## src/rtl/port_arbiter_if.sv

```systemverilog
`default_nettype none
// +--------------------------------------------------------------------------+
// | Interface : port_arbiter_if                                              |
// | Word strobes/data in, offer handshake out and error flags for the        |
// | three-port round-robin arbiter.                                          |
// | Revision  : 1.0                                                          |
// +--------------------------------------------------------------------------+
interface port_arbiter_if #(
   parameter int WIDTH = 32
);
   logic             check_l;
   logic             check_r;
   logic             check_s;
   logic [WIDTH-1:0] in_sig_left;
   logic [WIDTH-1:0] in_sig_right;
   logic [WIDTH-1:0] in_sig_self;
   logic [2:0]       full;
   logic [WIDTH-1:0] selected_sig;
   logic             sig_alert;
   logic [1:0]       s;
   logic             ctrl_ready;
   logic [2:0]       overflow;
   logic             timeout_err;
   logic             clear_err;

   // Environment side: receivers and node_controller.
   modport master (
      output check_l, check_r, check_s,
      output in_sig_left, in_sig_right, in_sig_self,
      output ctrl_ready, clear_err,
      input  full, selected_sig, sig_alert, s, overflow, timeout_err
   );

   // Arbiter side.
   modport slave (
      input  check_l, check_r, check_s,
      input  in_sig_left, in_sig_right, in_sig_self,
      input  ctrl_ready, clear_err,
      output full, selected_sig, sig_alert, s, overflow, timeout_err
   );
endinterface
`default_nettype wire

```

## src/rtl/port_arbiter.sv

```systemverilog
`default_nettype none
// +--------------------------------------------------------------------------+
// | Module   : port_arbiter                                                  |
// | Buffers left/right/self instruction words in small FIFOs and offers one  |
// | at a time to node_controller, round-robin, over a valid/ready handshake. |
// | Option   : ARB_SELF_PRIORITY_EN - self FIFO always wins when non-empty.  |
// | Revision : 1.0                                                           |
// +--------------------------------------------------------------------------+
module port_arbiter #(
   parameter int WIDTH   = 32,
   parameter int DEPTH   = 2,
   parameter int TIMEOUT = 16
) (
   input wire            clk,
   input wire            reset,
   port_arbiter_if.slave bus
);
   localparam int c_PTR_W    = (DEPTH > 1) ? $clog2(DEPTH) : 1;
   localparam int c_CNT_W    = c_PTR_W + 1;
   localparam int c_TMO_W    = (TIMEOUT > 1) ? $clog2(TIMEOUT) : 1;
   localparam int c_TMO_LAST = (TIMEOUT > 0) ? TIMEOUT - 1 : 0;

   typedef enum logic [0:0] {
      S_IDLE  = 1'b0,
      S_OFFER = 1'b1
   } state_t;

   logic [2:0]            w_push;
   logic [2:0]            w_pop;
   logic [2:0]            w_full;
   logic [2:0]            w_ne;
   logic [2:0]            w_ovf_set;
   logic [2:0][WIDTH-1:0] w_din;
   logic [2:0][WIDTH-1:0] w_head;

   assign w_push = {bus.check_s, bus.check_r, bus.check_l};
   assign w_din  = {bus.in_sig_self, bus.in_sig_right, bus.in_sig_left};

   // Index 0 = left, 1 = right, 2 = self, matching the s encoding.
   for (genvar gi = 0; gi < 3; gi++) begin : g_fifo
      logic [WIDTH-1:0]   r_mem [DEPTH];
      logic [c_PTR_W-1:0] r_wptr;
      logic [c_PTR_W-1:0] r_rptr;
      logic [c_CNT_W-1:0] r_cnt;
      logic               w_wr;

      assign w_full[gi]    = (r_cnt == c_CNT_W'(DEPTH));
      assign w_ne[gi]      = (r_cnt != '0);
      assign w_wr          = w_push[gi] & (~w_full[gi] | w_pop[gi]);
      assign w_ovf_set[gi] = w_push[gi] & w_full[gi] & ~w_pop[gi];
      assign w_head[gi]    = r_mem[r_rptr];

      always_ff @(posedge clk or posedge reset) begin
         if (reset) begin
            r_wptr <= '0;
            r_rptr <= '0;
            r_cnt  <= '0;
         end else begin
            if (w_wr)
               r_wptr <= r_wptr + c_PTR_W'(1);
            if (w_pop[gi])
               r_rptr <= r_rptr + c_PTR_W'(1);
            r_cnt <= r_cnt + c_CNT_W'(w_wr) - c_CNT_W'(w_pop[gi]);
         end
      end

      always_ff @(posedge clk) begin
         if (w_wr)
            r_mem[r_wptr] <= w_din[gi];
      end
   end

   // First requester strictly after last in the cyclic order L->R->S->L.
   function automatic logic [1:0] f_rr(input logic [2:0] ne, input logic [1:0] last);
      logic [1:0] c0, c1, c2;
      case (last)
         2'd0:    begin c0 = 2'd1; c1 = 2'd2; c2 = 2'd0; end
         2'd1:    begin c0 = 2'd2; c1 = 2'd0; c2 = 2'd1; end
         default: begin c0 = 2'd0; c1 = 2'd1; c2 = 2'd2; end
      endcase
      if (ne[c0])      f_rr = c0;
      else if (ne[c1]) f_rr = c1;
      else             f_rr = c2;
   endfunction

   state_t             r_state, w_state_nx;
   logic [WIDTH-1:0]   r_sel, w_sel_nx;
   logic [1:0]         r_s, w_s_nx;
   logic [1:0]         r_last, w_last_nx;
   logic [1:0]         w_grant;
   logic               r_alert, w_alert_nx;
   logic [c_TMO_W-1:0] r_tcnt, w_tcnt_nx;
   logic               r_tmo_err, w_tmo_set;
   logic [2:0]         r_ovf;

`ifdef ARB_SELF_PRIORITY_EN
   assign w_grant = w_ne[2] ? 2'd2 : f_rr({1'b0, w_ne[1:0]}, r_last);
`else
   assign w_grant = f_rr(w_ne, r_last);
`endif

   always_ff @(posedge clk or posedge reset) begin
      if (reset) begin
         r_state   <= S_IDLE;
         r_sel     <= '0;
         r_s       <= 2'd0;
         r_last    <= 2'd2;
         r_alert   <= 1'b0;
         r_tcnt    <= '0;
         r_tmo_err <= 1'b0;
         r_ovf     <= 3'b000;
      end else begin
         r_state   <= w_state_nx;
         r_sel     <= w_sel_nx;
         r_s       <= w_s_nx;
         r_last    <= w_last_nx;
         r_alert   <= w_alert_nx;
         r_tcnt    <= w_tcnt_nx;
         // A set in the same cycle as clear_err wins.
         r_tmo_err <= (bus.clear_err ? 1'b0 : r_tmo_err) | w_tmo_set;
         r_ovf     <= (bus.clear_err ? 3'b000 : r_ovf) | w_ovf_set;
      end
   end

   always_comb begin
      w_state_nx = r_state;
      w_sel_nx   = r_sel;
      w_s_nx     = r_s;
      w_last_nx  = r_last;
      w_alert_nx = r_alert;
      w_tcnt_nx  = r_tcnt;
      w_pop      = 3'b000;
      w_tmo_set  = 1'b0;
      case (r_state)
         S_IDLE: begin
            w_alert_nx = 1'b0;
            if (|w_ne) begin
               w_sel_nx   = w_head[w_grant];
               w_s_nx     = w_grant;
               w_alert_nx = 1'b1;
               w_tcnt_nx  = '0;
               w_state_nx = S_OFFER;
            end
         end
         S_OFFER: begin
            if (bus.ctrl_ready) begin
               w_pop      = 3'b001 << r_s;
               w_last_nx  = r_s;
               w_alert_nx = 1'b0;
               w_state_nx = S_IDLE;
            end else if ((TIMEOUT != 0) && (r_tcnt == c_TMO_W'(c_TMO_LAST))) begin
               w_pop      = 3'b001 << r_s;
               w_tmo_set  = 1'b1;
               w_last_nx  = r_s;
               w_alert_nx = 1'b0;
               w_state_nx = S_IDLE;
            end else begin
               w_tcnt_nx = r_tcnt + c_TMO_W'(1);
            end
         end
         default: w_state_nx = S_IDLE;
      endcase
   end

   assign bus.full         = w_full;
   assign bus.selected_sig = r_sel;
   assign bus.sig_alert    = r_alert;
   assign bus.s            = r_s;
   assign bus.overflow     = r_ovf;
   assign bus.timeout_err  = r_tmo_err;
endmodule
`default_nettype wire

```

## src/flat_wrapper.sv

```systemverilog
// flat-port wrapper written by rule: the top's interface ports become plain ports
module port_arbiter_flat 
#(
   parameter int WIDTH   = 32,
   parameter int DEPTH   = 2,
   parameter int TIMEOUT = 16
)
  (clk, reset, bus_check_l, bus_check_r, bus_check_s, bus_in_sig_left, bus_in_sig_right, bus_in_sig_self, bus_ctrl_ready, bus_clear_err, bus_full, bus_selected_sig, bus_sig_alert, bus_s, bus_overflow, bus_timeout_err);
  port_arbiter_if #(.WIDTH(WIDTH)) bus_i ();
  input wire clk;
  input wire reset;
  input wire logic [$bits(bus_i.check_l)-1:0] bus_check_l;
  input wire logic [$bits(bus_i.check_r)-1:0] bus_check_r;
  input wire logic [$bits(bus_i.check_s)-1:0] bus_check_s;
  input wire logic [$bits(bus_i.in_sig_left)-1:0] bus_in_sig_left;
  input wire logic [$bits(bus_i.in_sig_right)-1:0] bus_in_sig_right;
  input wire logic [$bits(bus_i.in_sig_self)-1:0] bus_in_sig_self;
  input wire logic [$bits(bus_i.ctrl_ready)-1:0] bus_ctrl_ready;
  input wire logic [$bits(bus_i.clear_err)-1:0] bus_clear_err;
  output wire logic [$bits(bus_i.full)-1:0] bus_full;
  output wire logic [$bits(bus_i.selected_sig)-1:0] bus_selected_sig;
  output wire logic [$bits(bus_i.sig_alert)-1:0] bus_sig_alert;
  output wire logic [$bits(bus_i.s)-1:0] bus_s;
  output wire logic [$bits(bus_i.overflow)-1:0] bus_overflow;
  output wire logic [$bits(bus_i.timeout_err)-1:0] bus_timeout_err;
  assign bus_i.check_l = bus_check_l;
  assign bus_i.check_r = bus_check_r;
  assign bus_i.check_s = bus_check_s;
  assign bus_i.in_sig_left = bus_in_sig_left;
  assign bus_i.in_sig_right = bus_in_sig_right;
  assign bus_i.in_sig_self = bus_in_sig_self;
  assign bus_i.ctrl_ready = bus_ctrl_ready;
  assign bus_i.clear_err = bus_clear_err;
  assign bus_full = bus_i.full;
  assign bus_selected_sig = bus_i.selected_sig;
  assign bus_sig_alert = bus_i.sig_alert;
  assign bus_s = bus_i.s;
  assign bus_overflow = bus_i.overflow;
  assign bus_timeout_err = bus_i.timeout_err;
  port_arbiter #(.WIDTH(WIDTH), .DEPTH(DEPTH), .TIMEOUT(TIMEOUT)) u_core (.clk(clk), .reset(reset), .bus(bus_i));
endmodule
```

## config.mk

```make
export PLATFORM = asap7
export DESIGN_NAME = port_arbiter_flat
export DESIGN_NICKNAME = d
export VERILOG_FILES = /design/src/rtl/port_arbiter_if.sv /design/src/rtl/port_arbiter.sv /design/src/flat_wrapper.sv
export SDC_FILE = /design/constraint.sdc
export NUM_CORES = 1
export LEC_CHECK = 0
export BUFFER_PORTS_ARGS = -buffer_cell BUFx2_ASAP7_75t_R
export CAP_MARGIN = 5
export CORE_MARGIN = 1
export CORE_UTILIZATION = 27
export CORNER = TC
export DETAILED_ROUTE_END_ITERATION = 6
export SKIP_LAST_GASP = 1
export SLEW_MARGIN = 10
export SYNTH_ARGS = -nofsm -noshare
export SYNTH_HDL_FRONTEND = slang
export SYNTH_SLANG_ARGS = --single-unit
export TNS_END_PERCENT = 1
```

## constraint.sdc

```tcl
# times in ps, capacitances in fF
create_clock -name clk -period 400 [get_ports clk]
set_clock_uncertainty 15 [all_clocks]
set_input_delay 40 -clock clk [delete_from_list [all_inputs] [get_ports clk]]
set_output_delay 40 -clock clk [all_outputs]
set_load 0.5 [all_outputs]
```

# Word level (Yosys, flattened, before mapping)

Memories as Yosys holds them, arrays and structs flattened.
Cells that the tools add are included.

Register bits after elaboration: 58
Memory bits (writable): 192
Memories kept: 3

Memories:

| name                   | words | width | rd ports | clocked after memory_dff | write ports | RTL line           | text |
|---|---|---|---|---|---|---|---|
| u_core.g_fifo[0].r_mem | 2     | 32    | 1        | 0                        | 1           | port_arbiter.sv:41 | `logic [WIDTH-1:0] r_mem [DEPTH];` |
| u_core.g_fifo[1].r_mem | 2     | 32    | 1        | 0                        | 1           | port_arbiter.sv:41 |  |
| u_core.g_fifo[2].r_mem | 2     | 32    | 1        | 0                        | 1           | port_arbiter.sv:41 |  |

$add $sub $neg: 13
Magnitude comparators: 3
Equality and inequality tests: 9
Shift operators: 1
Mux-type cells: 38
Bitwise logic cells: 21
Reductions and logical operators: 9

Operators by type and width:

| kind                  | number |
|---|---|
| $bmux W32 S2          | 1 |
| $mux W32              | 1 |
| $mux W1               | 17 |
| $mux W3               | 4 |
| $mux W4               | 3 |
| $pmux W2 S2           | 3 |
| $and A1 B1 Y1         | 9 |
| $lt A2 B3 Y1 const B  | 3 |
| $mux W2               | 4 |
| $pmux W4 S2           | 1 |
| $reduce_bool A2 Y1    | 4 |
| $not A1 Y1            | 7 |
| $add A1 B1 Y1 const B | 6 |
| $add A2 B1 Y2         | 3 |
| $eq A2 B2 Y1 const B  | 3 |
| $sub A2 B1 Y2         | 3 |
| $add A4 B1 Y4 const B | 1 |
| $bmux W1 S2           | 2 |
| $eq A4 B4 Y1 const B  | 1 |
| $ne A2 B2 Y1 const B  | 2 |
| $or A1 B1 Y1          | 4 |
| $pmux W1 S2           | 2 |
| $reduce_and A2 Y1     | 2 |
| $ne A3 B3 Y1 const B  | 1 |
| 7 further kinds       | 7 |

# Depth between registers and ports, before layout

Gate-level depths: netlist of run 1.

Word-level depth: 8
Gate-level depth with buffers: 8
Gate-level depth less buffers: 5

# Least setup slack after synthesis of run 1

No wires, ideal clock.

Kind: register -> register
Start: register u_core.r_tcnt[0]
End: memory u_core.g_fifo[2].r_mem[0][0]
Setup time: 18.1 ps
Arrival time: 288.5 ps
Data required time: 366.9 ps
Slack: 78.4 ps
Stages on the path, launching flop included: 9
Path buffers: 3
Period minus slack after synthesis: 321.6 ps
Path through: DFFASRHQNx1 OR4x1 BUFx6f AOI21x1 AO21x2 BUFx12f BUFx6f AND3x1 AO21x2

Word-level cells in the longest chain between the ends: 8

Ends and longest elaborated chain:

| item                          | RTL line            | text |
|---|---|---|
| from (decl)                   | port_arbiter.sv:92  | `logic [c_TMO_W-1:0] r_tcnt, w_tcnt_nx;` |
| from (signal assigned)        | port_arbiter.sv:118 | `r_tcnt <= w_tcnt_nx;` |
| $eq A4 B4 Y1                  | port_arbiter.sv:151 | `end else if ((TIMEOUT != 0) && (r_tcnt == c_TMO_W'(c_TMO_LAST))) begin` |
| $mux W3                       | port_arbiter.sv:151 |  |
| $mux W3                       | port_arbiter.sv:146 | `if (bus.ctrl_ready) begin` |
| $mux W3                       | port_arbiter.sv:134 | `case (r_state)` |
| $or A1 B1 Y1                  | port_arbiter.sv:49  | `assign w_wr = w_push[gi] & (~w_full[gi] \| w_pop[gi]);` |
| $and A1 B1 Y1                 | port_arbiter.sv:49  |  |
| $mux W1                       | port_arbiter.sv:68  | `if (w_wr)` |
| $mux W1 (implied by the code) | port_arbiter.sv:69  | `r_mem[r_wptr] <= w_din[gi];` |
| to (decl)                     | port_arbiter.sv:41  |  |

Every way passes these cells.

# Worst setup path in the final report of run 1

Start: register u_core.r_tcnt[0]
End: memory u_core.g_fifo[0].r_mem[0][11]

Word-level cells in the longest chain between the ends: 8

Ends and longest elaborated chain:

| item                          | RTL line |
|---|---|
| $eq A4 B4 Y1                  | port_arbiter.sv:151 |
| $mux W3                       | port_arbiter.sv:151 |
| $mux W3                       | port_arbiter.sv:146 |
| $mux W3                       | port_arbiter.sv:134 |
| $or A1 B1 Y1                  | port_arbiter.sv:49 |
| $and A1 B1 Y1                 | port_arbiter.sv:49 |
| $mux W1                       | port_arbiter.sv:68 |
| $mux W1 (implied by the code) | port_arbiter.sv:69 |
| to (decl)                     | port_arbiter.sv:41 |

Every way passes these cells.

==> impl_metrics.tcl, run 1 <==
set metrics [dict create \
    port-buffer-count 144 \
    diodes 0 \
    cts_tree "built" \
    clockBufferDepth 3 \
    cts_resized 0 \
    drc 0 \
    grt_start_max_net_pins 66 \
    io_pins 145 \
    start_util_pct 27.2 \
    layout_min_cycle_time_ps 386 \
    worstPathMaxFanout 64 \
    drive_above_1_share_pct 40.0 \
    syn_to_final_growth_pct 26.1 \
    endpoint_kind "flip-flop" \
    ys_seq_area_share_pct 46.1 \
    hold_class "input pin to flip-flop" \
    hpwl_um 2860 \
    power_density_nw_per_um2 20900 \
    maxCapViolCount 0 \
    leakage_nw 166 \
    final_common_cell "BUFx2" \
    htreeDepth 1 \
    via_per_inst 6.47 \
    reg2reg_from "u_core.r_tcnt[0]" \
    reg2regPathDepth 7 \
    firstDrtPassIters 4 \
    place_ws_ps 54.9 \
    outcome "finished, violations left" \
    stdcell_count 1988 \
    m2Wirelength_um 1830 \
    tns_ps 0 \
    r2r_slack_ps 14 \
    coreArea_um2 621 \
    dieArea_um2 731 \
    cts-root-buf "BUFx8" \
    place.gp.congestion 0.546 \
    cts.sinks 250 \
    cpPeakStageDelay_ps 77 \
    cts.clk_slew.worst_paths_ps 22 \
    finalWirelength_um 4060 \
    gr-total-overflow 0 \
    cts_made_buffers 16 \
    die_y_um 27.0 \
    fin_crit_sh_pct 96.5 \
    peakVddDrop_mv 4.79 \
    dp.cells 1624 \
    die_w_um 27.0 \
    synthDistinctLibCells 27 \
    grt_usage_pct 6.63 \
    grt_pass1_vias 12074 \
    avgSynthCellArea_um2 0.130 \
    final_cell_mix "481 x BUFx2, 247 x AO21x1, 194 x NOR2x1, 192 x DFFHQNx1, 189 x INVx1" \
    routedWlPerCell_um 2.04 \
    synth.cell_area_um2 169 \
    insertion_delay_ps 87 \
    tightest_slew_ps 166 \
    drtIter0Drc 315 \
    holdWs_ps -1.31 \
    rsz0062_at_grt "no" \
    min_from "bus_ctrl_ready" \
    wl_m4_um 306 \
    ctsHoldBuffers 331 \
    start_kind "flip-flop" \
    cp_slowest_cell "DFFASRHQNx1" \
    hold_depth 5 \
    place_area_um2 182 \
    fin_area_um2 213 \
    placementRows 92 \
    timing.fmax_mhz 2590 \
    num_vias 12855 \
    grt_pass1_wl_um 6310 \
    nets 1897 \
    min_to "u_core.bus.timeout_err" \
    fin_ws_ps 13.9 \
    finalSetupViolCount 0 \
    ant_nets 0 \
    violations "hold timing" \
    required_ps 462 \
    crit_arrival_ps 448 \
    relSlewSlack_pct 48.2 \
    crit_chain "OR4x1 > AOI211x1 > OA211x2 > BUFx10 > NOR2x1 > AO21x1 > BUFx2" \
    ys_warn_count 1 \
    postCtsSetupRepairBufs 0 \
    crit_type "flip-flop to flip-flop" \
    drv_slew 0 \
    finalHoldViolCount 3 \
    m3_length_um 1810 \
    r2r_end "u_core.g_fifo[0].r_mem[0][11]" \
    synth_seq_cells 250 \
    postSynthCellCount 1301 \
]
## layout make-up
class                      instances  area [µm²]
tie                               58        2.54
fill                            2956         408
timing repair buffer             510        38.4
sequential                       250        78.0
inverter                         189        8.28
clock buffer                      25        6.34
clock inverter                     3       0.525
tap                              184        5.37
multi-input combinational        769        74.0
## synthesized netlist by cell type
cell type	n	area share (%)
AO21x1	247	13
NOR2x1	194	10
DFFHQNx1	192	33
INVx1	189	4.9
AND3x1	72	3.7
DFFASRHQNx1	58	13
AO21x2	51	3.1
NAND2x1	46	2.4
BUFx2	42	1.8
OA21x2	37	2.2
OA211x2	36	2.5
AO222x2	32	3.3
BUFx3	26	1.3
BUFx6f	23	2.0
AND2x2	13	0.67
XNOR2x2	9	0.85
AO32x1	6	0.41
OR4x1	6	0.36
AOI211x1	4	0.41
AOI21x1	4	0.28
OR2x2	4	0.21
OAI21x1	3	0.21
AND4x1	2	0.12
OR3x1	2	0.10
BUFx12f	1	0.16
TIEHIx1	1	0.026
XOR2x2	1	0.095
## sequential cells by signal, indices dropped and copies added (netlist names)
name	cells
u_core.bus.overflow	3
u_core.bus.s	2
u_core.bus.selected_sig	32
u_core.bus.sig_alert	1
u_core.bus.timeout_err	1
u_core.g_fifo.r_cnt	6
u_core.g_fifo.r_mem	192
u_core.g_fifo.r_rptr	3
u_core.g_fifo.r_wptr	3
u_core.r_last	2
u_core.r_state	1
u_core.r_tcnt	4
## worst max-delay path, delay by kind of cell (launching register included)
kind	cells	cell delay (ps)
compound gates	3	106
buf+inv	2	53
flops	1	77
simple gates	2	91
## power by group
group | switching (mW) | leakage, nW | internal (mW)
sequential | 0.239 | 53.9 | 1.39
clock | 0.272 | 10.1 | 0.333
combinational | 1.04 | 102 | 1.18
total | 1.55 | 166 | 2.90
## worst max path at each step
stage	start	slack [ps]	end
after floorplan	u_core.r_tcnt[0]	78	u_core.g_fifo[2].r_mem[0][0]
after global placement	u_core.r_tcnt[0]	62	u_core.g_fifo[0].r_mem[1][11]
after detailed placement	u_core.r_tcnt[0]	55	u_core.g_fifo[1].r_mem[1][16]
after CTS	u_core.r_tcnt[0]	33	u_core.g_fifo[1].r_mem[1][21]
after global routing	u_core.r_tcnt[0]	18	u_core.g_fifo[0].r_mem[0][12]
final	u_core.r_tcnt[0]	14	u_core.g_fifo[0].r_mem[0][11]
## through the flow
stage                     power [mW]  utilization [%]
after detailed placement        3.70             29.3
final                           4.45             34.4
after global routing            4.63             34.4
after global placement          3.68             29.3
after floorplan                 3.45                -
after CTS                       4.47             34.3
## per-layer routing
layer | global-route usage [%] | part of all wire (%)
M2 | 17.1 | 45
M3 | 12.4 | 45
M4 | 1.51 | 7.5
M5 | 1.36 | 2.7
M6 | 0 | 0
M7 | 0 | 0
## cell families after synthesis
family,synth area share (%)
xor gates and xnor gates,0.948
buffers and inverters,10.2
AOI/OAI and AO/OA,25.2
DFF,46.1
and+or+nand+nor,17.6
other,0.0258
(Power assumes the default switching activity.)
==> run 2: changes to the inputs <==
- CORE_ASPECT_RATIO: not set -> 2
==> run 2 against run 1 <==
Final area up 0.87%; critical path type unchanged; clock power down 15%; core utilization up 0.37 points; via count down 1.0%; flip-flop and latch count unchanged; highest routed layer unchanged; the flow now finishes without violations.
==> impl_metrics.tcl, run 2 (same netlist as run 1, synthesis figures left out) <==
set metrics [dict create \
    outcome "complete, no violations" \
    regArea_um2 78.0 \
    leakage_nw 166 \
    diodes 0 \
    fin_crit_sh_pct 96.6 \
    endpoint_kind "flip-flop" \
    ctsHoldBuffers 339 \
    top_register "u_core.g_fifo.r_mem" \
    final_cell_mix "487 x BUFx2, 247 x AO21x1, 194 x NOR2x1, 192 x DFFHQNx1, 188 x INVx1" \
    htreeDepth 1 \
    m3_length_um 2000 \
    via_per_inst 6.14 \
    clockBufferDepth 3 \
    coreArea_um2 620 \
    layout_min_cycle_time_ps 386 \
    gr-total-overflow 0 \
    drive_above_1_share_pct 40.3 \
    n_fill_cell 2940 \
    hold_class "input pin to flip-flop" \
    cts_resized 0 \
    dieArea_um2 737 \
    crit_type "flip-flop to flip-flop" \
    p_switching_mw 1.54 \
    crit_arrival_ps 447 \
    min_from "bus_check_l" \
    cpPeakStageDelay_ps 77 \
    drc 0 \
    postLayoutCoreUtil_pct 34.7 \
    hpwl_um 2760 \
    num_vias 12723 \
    syn_to_final_growth_pct 27.2 \
    drtIter0Drc 292 \
    fin_ws_ps 13.7 \
    largest_reg_flops 192 \
    wl_m4_um 261 \
    ant_nets 0 \
    hold_depth 4 \
    timing.fmax_mhz 2590 \
    finalWirelength_um 4010 \
    maxCapViolCount 0 \
    finalSetupViolCount 0 \
    start_util_pct 27.3 \
    worstPathMaxFanout 37 \
    drv_slew 0 \
    multiInputGateArea_um2 74.0 \
    place_ws_ps 41.8 \
    cts-root-buf "BUFx8" \
    rsz0062_at_grt "no" \
    pwr-share-seq_pct 37.6 \
    reg2regPathDepth 7 \
    place.gp.congestion 0.516 \
    insertion_delay_ps 85 \
    cts_tree "built" \
    grt_pass1_wl_um 6250 \
    grt_usage_pct 6.50 \
    p_clk_share_pct 11.8 \
    grt_start_max_net_pins 66 \
    start_kind "flip-flop" \
    finalHoldViolCount 0 \
    postCtsSetupRepairBufs 0 \
    p_int_mw 2.84 \
    highest_layer "M5" \
    reg2reg_from "u_core.r_tcnt[0]" \
    peakVddDrop_mv 6.07 \
    port-buffer-count 144 \
    crit_chain "OR4x1 > AOI211x1 > OA211x2 > BUFx6f > NOR2x1 > AO21x1 > BUFx2" \
    cts.sinks 250 \
    io_pins 145 \
    combPwrFrac_pct 50.6 \
    m2Wirelength_um 1660 \
    min_to "u_core.bus.overflow[0]" \
    placementRows 130 \
    r2r_end "u_core.g_fifo[0].r_mem[1][9]" \
    tightest_slew_ps 167 \
    die_y_um 37.4 \
    routedWlPerCell_um 1.93 \
    die_w_um 19.7 \
    cts_made_buffers 14 \
    relSlewSlack_pct 47.8 \
    cp_slowest_cell "DFFASRHQNx1" \
    power_density_nw_per_um2 20400 \
    final_common_cell "BUFx2" \
    cts.clk_slew.worst_paths_ps 20 \
    nets 1907 \
    required_ps 461 \
    firstDrtPassIters 3 \
    r2r_slack_ps 14 \
    p_sw_share_pct 35.1 \
    grt_pass1_vias 12315 \
    tns_ps 0 \
]
## run 2: per-stage QoR
step	hold WS, ps	power (mW)	area [µm²]	std cells
after floorplan	21.6	3.45	172	1358
after global placement	40.1	3.71	185	1709
after detailed placement	40.4	3.74	185	1709
after CTS	1.78	4.41	215	2072
after global routing	0.469	4.57	215	2072
final	4.35	4.39	215	2072
## run 2: layer usage
metal	vias up	global-route usage, %
M7	-	0
M6	0	0
M5	0	1.26
M4	78	1.13
M3	537	13.9
M2	6875	15.0
M1	5233	-
## run 2: worst max path at each step
stage | start | cells past startpoint | to | slack, ps
global placement | u_core.r_tcnt[0] | 5 | u_core.g_fifo[0].r_mem[0][11] | 47
floorplan | u_core.r_tcnt[0] | 8 | u_core.g_fifo[2].r_mem[0][0] | 78
finish | u_core.r_tcnt[0] | 7 | u_core.g_fifo[0].r_mem[1][9] | 14
global route | u_core.r_tcnt[0] | 7 | u_core.g_fifo[0].r_mem[0][10] | 0.3
detailed placement | u_core.r_tcnt[0] | 5 | u_core.g_fifo[0].r_mem[0][11] | 42
CTS | u_core.r_tcnt[0] | 7 | u_core.g_fifo[0].r_mem[0][10] | 14
## run 2: worst max-delay path: cells and delay by family, from the launching register on
kind	cells	cell delay, ps
AOI/OAI and AO/OA	3	116
and+or+nand+nor	2	88
DFF	1	77
buffers and inverters	2	56
## run 2: layout make-up
cell class,count,area share (%)
clock buffer,20,2.25
clock inverter,4,0.169
inverter,189,3.85
multi-input combinational,769,34.4
sequential,250,36.2
tap,260,3.52
tie,58,1.18
timing repair buffer,522,18.5
## run 2: power by group through the flow
stage / Sequential, mW / Clock, mW / Combinational [mW]
after detailed placement: 1.68 / 0 / 2.06
final: 1.65 / 0.517 / 2.22
after floorplan: 1.63 / 0 / 1.82
after global routing: 1.67 / 0.547 / 2.35
after global placement: 1.67 / 0 / 2.04
after CTS: 1.65 / 0.526 / 2.23
